**config.mk**
```make
export PLATFORM = ihp-sg13g2
export DESIGN_NAME = booth_mul_ctrl_flat
export DESIGN_NICKNAME = d
export VERILOG_FILES = /design/src/rtl/booth_pkg.sv /design/src/rtl/booth_mul_ctrl_if.sv /design/src/rtl/booth_recode.sv /design/src/rtl/booth_mul_ctrl.sv /design/src/flat_wrapper.sv
export SDC_FILE = /design/constraint.sdc
export NUM_CORES = 1
export LEC_CHECK = 0
export ABC_AREA = 0
export BUFFER_PORTS_ARGS = -buffer_cell sg13g2_buf_2
export CORE_UTILIZATION = 60
export CTS_CLUSTER_SIZE = 8
export DETAILED_ROUTE_END_ITERATION = 8
export GPL_ROUTABILITY_DRIVEN = 0
export HOLD_SLACK_MARGIN = 0.05
export PLACE_DENSITY = 0.84
export REMOVE_ABC_BUFFERS = 1
export SETUP_SLACK_MARGIN = 0.05
export SLEW_MARGIN = 30
export SYNTH_ARGS = -nofsm -noshare
export SYNTH_HDL_FRONTEND = slang
export SYNTH_HIERARCHICAL = 1
export SYNTH_SLANG_ARGS = --single-unit
```
**constraint.sdc**
```tcl
create_clock -name clk -period 7.3 [get_ports clk]
set_input_delay 1.46 -clock clk [delete_from_list [all_inputs] [get_ports clk]]
set_output_delay 1.46 -clock clk [all_outputs]
set_load 0.1 [all_outputs]
```
**src/rtl/booth_pkg.sv**
```systemverilog
// Shared types and constants for the Booth multiplier controller.
// Radix selection is controlled by the BOOTH_RADIX4_EN macro (undefined: radix-2).
package booth_pkg;

    typedef enum logic [1:0] {
        IDLE = 2'd0,
        RUN  = 2'd1,
        DONE = 2'd2
    } booth_state_t;

    typedef logic signed [2:0] booth_digit_t;

    localparam int DEFAULT_WORD_SIZE = 32;

`ifdef BOOTH_RADIX4_EN
    localparam int WIN_W      = 3;
    localparam int STEP_SHIFT = 2;
`else
    localparam int WIN_W      = 2;
    localparam int STEP_SHIFT = 1;
`endif

    function automatic int calc_iters(input int word_size);
        return word_size / STEP_SHIFT;
    endfunction

    localparam int ITERS = calc_iters(DEFAULT_WORD_SIZE);
    localparam int CNT_W = $clog2(ITERS);

endpackage

```
**src/rtl/booth_mul_ctrl_if.sv**
```systemverilog
// Start/busy/done handshake and operand/result bus between the ALU and the multiplier.
interface booth_mul_ctrl_if #(
    parameter int WORD_SIZE = 32
);
    logic                 start;
    logic [WORD_SIZE-1:0] x;
    logic [WORD_SIZE-1:0] y;
    logic                 busy;
    logic                 done;
    logic [WORD_SIZE-1:0] hi;
    logic [WORD_SIZE-1:0] lo;

    modport master (
        output start, x, y,
        input  busy, done, hi, lo
    );

    modport slave (
        input  start, x, y,
        output busy, done, hi, lo
    );
endinterface

```
**src/rtl/booth_recode.sv**
```systemverilog
// Combinational Booth recoder: maps the low window of Q to a signed digit.
// Radix-4 window {Q[1],Q[0],q_1} when BOOTH_RADIX4_EN is defined, else radix-2 {Q[0],q_1}.
module booth_recode
    import booth_pkg::*;
(
    input  logic [WIN_W-1:0] window,
    output booth_digit_t     digit
);

    always_comb begin
        digit = 3'b000;
`ifdef BOOTH_RADIX4_EN
        case (window)
            3'b001, 3'b010: digit = 3'b001;
            3'b011:         digit = 3'b010;
            3'b100:         digit = 3'b110;
            3'b101, 3'b110: digit = 3'b111;
            default:        digit = 3'b000;
        endcase
`else
        case (window)
            2'b01:   digit = 3'b001;
            2'b10:   digit = 3'b111;
            default: digit = 3'b000;
        endcase
`endif
    end

endmodule

```
**src/rtl/booth_mul_ctrl.sv**
```systemverilog
// Iterative signed Booth multiplier with start/busy/done sequencing and HI/LO result registers.
// BOOTH_RADIX4_EN selects radix-4 recoding (half the steps); products are identical either way.
module booth_mul_ctrl
    import booth_pkg::*;
#(
    parameter int WORD_SIZE = DEFAULT_WORD_SIZE
) (
    input  logic                  clk,
    input  logic                  clr,
    booth_mul_ctrl_if.slave       bus
);

    localparam int STEPS  = calc_iters(WORD_SIZE);
    localparam int STEP_W = (STEPS > 1) ? $clog2(STEPS) : 1;
    localparam int AW     = WORD_SIZE + 2;
    localparam int PW     = AW + WORD_SIZE + 1;

    booth_state_t          state;
    logic [STEP_W-1:0]     count;
    logic                  busy_r;
    logic                  done_r;
    logic [WORD_SIZE-1:0]  hi_r;
    logic [WORD_SIZE-1:0]  lo_r;

    logic signed [AW-1:0]  a_reg;
    logic [WORD_SIZE-1:0]  q_reg;
    logic                  q_1;
    logic [WORD_SIZE-1:0]  y_reg;

    booth_digit_t          digit;
    logic signed [AW-1:0]  y_ext;
    logic signed [AW-1:0]  mag;
    logic signed [AW-1:0]  addend;
    logic signed [AW-1:0]  sum;
    logic signed [PW-1:0]  shifted;
    logic signed [AW-1:0]  next_a;
    logic [WORD_SIZE-1:0]  next_q;
    logic                  next_q1;

    booth_recode u_recode (
        .window ({q_reg[WIN_W-2:0], q_1}),
        .digit  (digit)
    );

    // Two guard bits on A keep +/-2Y and the negated most-negative operand in range.
    always_comb begin
        y_ext   = {{2{y_reg[WORD_SIZE-1]}}, y_reg};
        mag     = '0;
        case (digit)
            3'b001, 3'b111: mag = y_ext;
            3'b010, 3'b110: mag = y_ext <<< 1;
            default:        mag = '0;
        endcase
        addend  = digit[2] ? -mag : mag;
        sum     = a_reg + addend;
        shifted = $signed({sum, q_reg, q_1}) >>> STEP_SHIFT;
        next_a  = shifted[PW-1 -: AW];
        next_q  = shifted[WORD_SIZE:1];
        next_q1 = shifted[0];
    end

    always_ff @(posedge clk) begin
        if (!clr) begin
            state  <= IDLE;
            count  <= '0;
            busy_r <= 1'b0;
            done_r <= 1'b0;
            hi_r   <= '0;
            lo_r   <= '0;
            a_reg  <= '0;
            q_reg  <= '0;
            q_1    <= 1'b0;
            y_reg  <= '0;
        end else begin
            done_r <= 1'b0;
            case (state)
                IDLE, DONE: begin
                    if (bus.start) begin
                        y_reg  <= bus.y;
                        a_reg  <= '0;
                        q_reg  <= bus.x;
                        q_1    <= 1'b0;
                        count  <= '0;
                        busy_r <= 1'b1;
                        state  <= RUN;
                    end else begin
                        state  <= IDLE;
                    end
                end
                RUN: begin
                    a_reg <= next_a;
                    q_reg <= next_q;
                    q_1   <= next_q1;
                    count <= count + 1'b1;
                    // hi/lo are only touched here so the previous product stays readable during RUN.
                    if (count == STEP_W'(STEPS - 1)) begin
                        hi_r   <= next_a[WORD_SIZE-1:0];
                        lo_r   <= next_q;
                        busy_r <= 1'b0;
                        done_r <= 1'b1;
                        state  <= DONE;
                    end
                end
                default: begin
                    busy_r <= 1'b0;
                    state  <= IDLE;
                end
            endcase
        end
    end

    assign bus.busy = busy_r;
    assign bus.done = done_r;
    assign bus.hi   = hi_r;
    assign bus.lo   = lo_r;

endmodule

```
**src/flat_wrapper.sv**
```systemverilog
// flat-port wrapper written by rule: the top's interface ports become plain ports
module booth_mul_ctrl_flat import booth_pkg::*;
#(
    parameter int WORD_SIZE = DEFAULT_WORD_SIZE
)
  (clk, clr, bus_start, bus_x, bus_y, bus_busy, bus_done, bus_hi, bus_lo);
  booth_mul_ctrl_if #(.WORD_SIZE(WORD_SIZE)) bus_i ();
  input  logic clk;
  input  logic clr;
  input wire logic [$bits(bus_i.start)-1:0] bus_start;
  input wire logic [$bits(bus_i.x)-1:0] bus_x;
  input wire logic [$bits(bus_i.y)-1:0] bus_y;
  output wire logic [$bits(bus_i.busy)-1:0] bus_busy;
  output wire logic [$bits(bus_i.done)-1:0] bus_done;
  output wire logic [$bits(bus_i.hi)-1:0] bus_hi;
  output wire logic [$bits(bus_i.lo)-1:0] bus_lo;
  assign bus_i.start = bus_start;
  assign bus_i.x = bus_x;
  assign bus_i.y = bus_y;
  assign bus_busy = bus_i.busy;
  assign bus_done = bus_i.done;
  assign bus_hi = bus_i.hi;
  assign bus_lo = bus_i.lo;
  booth_mul_ctrl #(.WORD_SIZE(WORD_SIZE)) u_core (.clk(clk), .clr(clr), .bus(bus_i));
endmodule
```
==> results.md, run 1 <==
* DIE AREA at approximately 50000 um2
* Synth warnings at 5
* Switching share of power at 21.4%
* Initial DRC Count at around 730
* RSZ-0062 raised after global routing: no
* Crit Reg-Reg Endpoint: u_core/a_reg[31]$_SDFFE_PN0P_
* Drt first pass iters at 5
* Placed cell areas at 22900 um2
* P_sw at 0.576 mW
* I/O pin count at roughly 130
* Clock skew at about 0.017 ns
* CP Capture Type: flop
* Beginning of the critical path: u_core/q_reg[0]$_SDFFE_PN0P_
* Buffers and inverters on the worst path at 2
* Critical Path End: u_core/a_reg[31]$_SDFFE_PN0P_
* Metal2 usage at about 29%
* Footprint of the multi-input gates at approximately 11000 um2
* Yosys cell types at 37
* FF-to-FF path depth at 22
* Total Wirelength at 42000 um
* Lkg Pwr at 695 nW
* Post_cts resized at 0
* Netlist Area Pre-Place at between 20000 and 25000 um2
* R2r setup slk at 2.35 ns
* Hpwl dp at 32900 um
* Worst-case vdd ir drop at between 2 and 3 mV
* CTS max path bufs at 3
* Int Power at around 2.1 mW
* Crit Path Max Fanout at 8
* Total CTS buffers at 49
* Detailed-route via count at 10800
* Hold_buf cts at 0
* Root buffer cell: buf_8
* Measured slew at the worst slew-check pin at about 0.47 ns
* Slowest stage delay, CP at between 0.5 and 0.6 ns
* Stages on worst setup path at 22
* Critical path's slowest cell: nand4_1
* DIE HEIGHT at ~220 um
* Total power at roughly 2.7 mW
* Routed Antenna Nets at 0
* Setup Fix Bufs, Post-CTS at 0
* HP Class: reg2reg
* Die W at 220 um
* DRC viols at 0
* Port Buf Inserts at about 130
* WS Path Type: reg2reg
* Worst EP required at approximately 7.5 ns
* Vias per cell at 5.94
* Final Net Count at roughly 1900
* Layout fillers at about 1600
* CP arrival at slightly above 5 ns
* Fmax at 202 MHz
* TAP cells at 0
* Drt wl/cell at 23.1 um
* Max-fanout violation count at 1
* Pwr dens at approximately 110 nW/um2
* Largest net degree at the start of global routing at 17
* CTS tree: built
* Overall routing resource usage at between 10% and 20%
* Initial antenna violation count at 0
* Initial core utilization at between 60 and 70%
* Clock Latency Late Sink at between 0.3 and 0.4 ns
* Top Usage Layer GRT: Metal2
* Post-layout instance area at between 20000 and 25000 um2
* Synth-to-Final Area Change at 18.8%
* Number of clock sinks at roughly 170
* Comb pwr share at between 10 and 15%
* H-tree levels at 5
* Endpoints failing setup at 0
* CP Cell Sequence: nor2b_1 > buf_1 > nor2b_2 > xnor2_1 > buf_1 > a221oi_1 > nand4_1 > nor4_2 > and4_1 > nand4_1 > a21o_1 > a21oi_1 > a21oi_1 > o21ai_1 > or3_1 > nand2_1 > a221oi_1 > nor4_1 > nor4_2 > mux2_1 > and2_1 > nor4_1
* Min Tclk post-route at 4.95 ns
* Gr ovfl total at 0
* Synth Area per Inst at 14.1 um2
* Cell family contributing the most delay on the critical path: simple AND/OR/NAND/NOR gates
* Clk pin slew, worst setup/hold paths at about 0.03 ns
* Share of cells above drive strength 1 at a little over a tenth
* Metal4 Usage GRT at less than 1%
* Failing checks: max-fanout violations
* Antenna Cells at 0
* Number of synthesized register bits at around 170
* Critical Path Source Type: flop
* Max-cap violation count at 0
* Row count at 48
* Cells after synthesis at approximately 1500
* Max reg flops at 33
* Sequential Power Share at 49.7%
* Final setup TNS at 0 ns
* Worst R2R Start: u_core/q_reg[0]$_SDFFE_PN0P_
* Seq. cell area at between 8000 and 9000 um2
* Status: complete, but fails checks
* First-pass GRT wire length at a little under 70000 um
* Core footprint at about 34000 um2
* Clock share of power at between 30% and 40%
* Period Utilization, post-route at 67.9%
* Grt Metal3 use at between 10% and 20%
* Hold depth at 2
* Final hold vios at 0
* Number of global-route vias before repair at 10600
* Final Max Tran Viols at 0
* Slew Limit Headroom at between 80% and 90%
* Seq/Total Area, Yosys at 40.6%
-- power groups by stage --
stage               registers [mW]  clock network, mW  logic, mW
global route                  1.34               1.02      0.426
CTS                           1.34              0.981      0.379
floorplan                     1.34                  0      0.297
finish                        1.34              0.970      0.386
global placement              1.35                  0      0.363
detailed placement            1.35                  0      0.375
-- kinds of logic after synthesis --
kind of cell / share of synthesized area (%)
compound gates: 16.2
xor+xnor: 6.90
buf+inv: 5.77
flops: 40.6
mux: 3.78
other cells: 0.0352
simple gates: 26.6
-- per-layer routing --
layer   vias to the layer above  part of all wire (%)  routed length (um)
Metal4                        0                   4.4                1860
Metal1                     5637                     -                   -
Metal3                      307                    42               17700
Metal5                        -                     0                   0
Metal2                     4869                    53               22400
-- cells in the mapped netlist, drive strengths merged --
cell type	count	area share, %
inv	28	0.74
or4	2	0.14
and3	14	0.86
xnor2	75	5.3
nand2	186	6.6
nor3	56	2.5
o21ai	81	3.6
tiehi	1	0.035
a221oi	22	1.5
a21oi	166	7.4
buf	130	5.0
and4	4	0.28
a21o	19	1.2
nand3	25	1.1
nor2b	19	0.87
nand2b	54	2.4
nand3b	11	0.68
and2	34	1.5
xor2	23	1.6
dfrbpq	171	41
nand4	17	0.90
or2	14	0.62
mux2	43	3.8
a22oi	49	2.6
nor2	199	7.0
or3	4	0.25
nor4	14	0.95
-- stage by stage --
stage | setup slack, ns | hold WS [ns] | utilization, % | cells
after global placement | 2.85 | 0.286 | 68.4 | 1761
after floorplan | 1.17 | 0.283 | - | 1501
after global routing | 2.00 | 0.312 | 73.1 | 1821
after detailed placement | 2.52 | 0.288 | 68.4 | 1761
final | 2.35 | 0.294 | 73.1 | 1821
after CTS | 2.47 | 0.297 | 73.1 | 1821
-- placed cells by master, fill, tap and decap left out, types with 4 or more instances in the layout --
cell and instances:
buf_8 33, xnor2_1 75, nor2b_1 17, and3_1 14, nand2b_1 54, and4_1 4
a221oi_1 22, or3_1 4, tiehi 171, mux2_1 43, nand3b_1 11, nand2_1 185
nor4_1 10, nor4_2 4, buf_16 16, and2_1 34, or2_1 14, nand3_1 25
a21o_1 17, nand4_1 17, nor2_1 198, buf_1 128, nor3_1 54, xor2_1 23
inv_1 39, dfrbpq_1 171, a21oi_1 164, buf_2 132, o21ai_1 81, a22oi_1 49
-- area by class of cell --
type | count | area share, %
clock inverters | 11 | 0.244
repair buffers | 260 | 8.68
multi-input cells | 1131 | 45.1
inverters | 28 | 0.622
tie cells | 171 | 5.06
clock buffers | 49 | 6.14
flip-flops and latches | 171 | 34.2
-- tightest hold or removal path, delay by kind of cell, from the launching register on --
kind | cells | cell delay (ns)
DFF | 1 | 0.17
and+or+nand+nor | 1 | 0.03
AOI/OAI and AO/OA | 1 | 0.05
-- worst min path at each step --
stage,to,slack (ns),from
after floorplan,u_core/a_reg[26]$_SDFFE_PN0P_,0.28,u_core/a_reg[26]$_SDFFE_PN0P_
after global placement,u_core/bus.lo[5]$_SDFFE_PN0P_,0.29,u_core/bus.lo[5]$_SDFFE_PN0P_
after detailed placement,u_core/bus.lo[6]$_SDFFE_PN0P_,0.29,u_core/bus.lo[6]$_SDFFE_PN0P_
after CTS,u_core/bus.lo[13]$_SDFFE_PN0P_,0.30,u_core/q_reg[14]$_SDFFE_PN0P_
after global routing,u_core/bus.lo[24]$_SDFFE_PN0P_,0.31,u_core/bus.lo[24]$_SDFFE_PN0P_
final,u_core/bus.hi[18]$_SDFFE_PN0P_,0.29,u_core/bus.hi[18]$_SDFFE_PN0P_
No activity file was read; power rests on OpenSTA's default activity.
==> run 2, diff against run 1 <==
==> constraint.sdc (replaced) <==
create_clock -name clk -period 4.9 [get_ports clk]
set_input_delay 0.98 -clock clk [delete_from_list [all_inputs] [get_ports clk]]
set_output_delay 0.98 -clock clk [all_outputs]
set_load 0.1 [all_outputs]
==> run 2 against run 1 <==
  * The flow still finishes with violations (max-fanout violations)
  * Largest cell class unchanged
  * Maximum frequency increased by 12%
  * Total power increased by 50%
  * Cell area increased by 0.53%
  * Sequential share of layout area decreased by 0.18 points
  * Sequential power increased by 49%
  * Hold slack improved by 0.00071 ns
  * Global-route usage increased by 0.49 points
  * Clock power increased by 49%
  * Critical path depth increased by 3
  * Highest routed layer is now Metal5
  * Utilization increased by 0.39 points
  * Cell count increased by 0.93%
  * Clock skew decreased by 0.00077 ns
==> results.md, run 2 (synthesis results as in run 1) <==
* Synth-to-Final Area Change at 19.5%
* Detailed-route via count at 11000 (+1.9%)
* Initial antenna violation count at 0 (unchanged)
* Largest net degree at the start of global routing at 17 (unchanged)
* Critical path's slowest cell: a221oi_1
* Max reg flops at 33 (unchanged)
* Cell family contributing the most delay on the critical path: compound AO/OA/AOI/OAI gates
* Failing checks: max-fanout violations
* Clock Latency Late Sink at 0.38 ns (about the same)
* Initial DRC Count at 720 (-0.96%)
* WS Path Type: reg2reg
* TAP cells at 0 (unchanged)
* Status: complete, but fails checks
* Worst EP required at 5.13 ns (-2.39 ns)
* Setup ws final at 0.491 ns (-1.86 ns)
* CP Capture Type: flop
* Final Non-Filler Cells at 1838 (+0.93%)
* CTS tree: built
* Routed Antenna Nets at 0 (unchanged)
* Lkg Pwr at 698 nW (+0.42%)
* DIE AREA at 48600 um2 (unchanged)
* Root buffer cell: buf_8
* Share of cells above drive strength 1 at 10.8% (+0.064 points)
* Place WS at 0.544 ns (-1.98 ns)
* Drt first pass iters at 5 (unchanged)
* Initial core utilization at 61.5% (unchanged)
* Endpoints failing setup at 0 (unchanged)
* Final Net Count at 1896 (+0.90%)
* Most used cell, CP: buf_1
* H-tree levels at 5 (unchanged)
* Most frequent cells in the layout: 197 x nor2_1, 185 x nand2_1, 171 x dfrbpq_1, 171 x tiehi, 164 x a21oi_1
* Core footprint at 33500 um2 (unchanged)
* Buffers and inverters on the worst path at 5 (+3)
* Total Wirelength at 43500 um (+3.6%)
* DIE HEIGHT at 220 um (unchanged)
* Fmax at 227 MHz (+12%)
* Number of global-route vias before repair at 10900 (+2.6%)
* Hold_buf cts at 0 (unchanged)
* Max-cap violation count at 0 (unchanged)
* Final Max Tran Viols at 0 (unchanged)
* Hold WS at 0.294 ns (+0.000706 ns)
* Pwr dens at 164 nW/um2 (+49%)
* Slew Limit Headroom at 85.7% (+4.4 points)
* Overall routing resource usage at 11.9% (+0.49 points)
* Post-Place Cells at 1764 (+0.17%)
* Gr ovfl total at 0 (unchanged)
* Worst-case vdd ir drop at 5.29 mV (+100%)
* First-pass GRT wire length at 70000 um (+4.1%)
* Hpwl dp at 33800 um (+2.5%)
* Period Utilization, post-route at 90.0% (+22 points)
* CP arrival at 4.64 ns (-0.53 ns)
* Min Tclk post-route at 4.41 ns (-0.544 ns)
* Drt wl/cell at 23.7 um (+2.6%)
* Slowest stage delay, CP at 0.31 ns (-0.22 ns)
* Clk pin slew, worst setup/hold paths at 0.03 ns (about the same)
* Total CTS buffers at 49 (unchanged)
* Row count at 48 (unchanged)
* Number of clock sinks at 171 (unchanged)
* Vias per cell at 6.00 (+0.96%)
* Measured slew at the worst slew-check pin at 0.358 ns (-0.111 ns)
* CTS max path bufs at 3 (unchanged)
* Final hold vios at 0 (unchanged)
* Max-fanout violation count at 1 (unchanged)
* RSZ-0062 raised after global routing: no
* Clock skew at 0.0158 ns (-0.000772 ns)
* Port Buf Inserts at 132 (unchanged)
* HP Class: reg2reg
* I/O pin count at 133 (unchanged)
* Die W at 220 um (unchanged)
* Critical Path Source Type: flop
* DRC viols at 0 (unchanged)
* Most common cell after layout, fill and taps aside: nor2_1
* Antenna Cells at 0 (unchanged)
* Crit Path Max Fanout at 8 (unchanged)
-- run 2: cell types whose count changed in the layout (fill, tap and decap cells not counted), sizes merged --
cell and delta:
buf +17
-- run 2: area by class of cell --
class	instances	area, um2
flip-flops and latches	171	8380
clock inverters	11	59.9
clock buffers	49	1500
multi-input cells	1131	11000
fillers	1561	8890
repair buffers	277	2250
tie cells	171	1240
inverters	28	152
-- run 2: through the flow --
step	util [%]	total power, mW	area [um2]	setup TNS, ns
after floorplan	-	2.45	20800	-20.02
after CTS	73.1	4.03	24500	0
final	73.5	4.03	24600	0
after global routing	73.5	4.17	24600	0
after detailed placement	68.5	2.57	23000	0
after global placement	68.5	2.55	23000	0
-- run 2: where the power goes --
group	internal (mW)	total, mW	switching, mW
Combinational	0.231	0.587	0.356
Clock	0.975	1.45	0.470
Sequential	1.96	2.00	0.0395
Total	3.17	4.03	0.866
-- run 2: what timing repair did --
action,in CTS,in global routing
hold endpoints to repair,0,0
gates resized for setup,0,1
setup endpoints to repair,0,7
setup buffers,0,14
-- run 2: layer usage --
layer / share of wire (%) / track usage, % / wire [um] / vias to the layer above
Metal1: - / - / - / 5677
Metal4: 4.5 / 0.109 / 1970 / 4
Metal2: 54 / 31.6 / 23700 / 4982
Metal3: 41 / 17.5 / 17800 / 356
Metal5: 0.071 / 0 / 31 / -
-- run 2: path summary, 6_finish.rpt --
path / from / endpoint / slack [ns] / cells after the start
worst min register to register: u_core/bus.lo[4]$_SDFFE_PN0P_ / u_core/bus.lo[4]$_SDFFE_PN0P_ / 0.29 / 2
worst max register to register: u_core/q_reg[0]$_SDFFE_PN0P_ / u_core/bus.hi[31]$_SDFFE_PN0P_ / 0.49 / 25
worst max-delay path: u_core/q_reg[0]$_SDFFE_PN0P_ / u_core/bus.hi[31]$_SDFFE_PN0P_ / 0.49 / 25
worst min-delay path: u_core/bus.lo[4]$_SDFFE_PN0P_ / u_core/bus.lo[4]$_SDFFE_PN0P_ / 0.29 / 2
-- run 2: worst min-delay path, stage by stage (launching register included) --
cell and delay, ns:
dfrbpq_1 0.17, nand2_1 0.03, a21oi_1 0.05
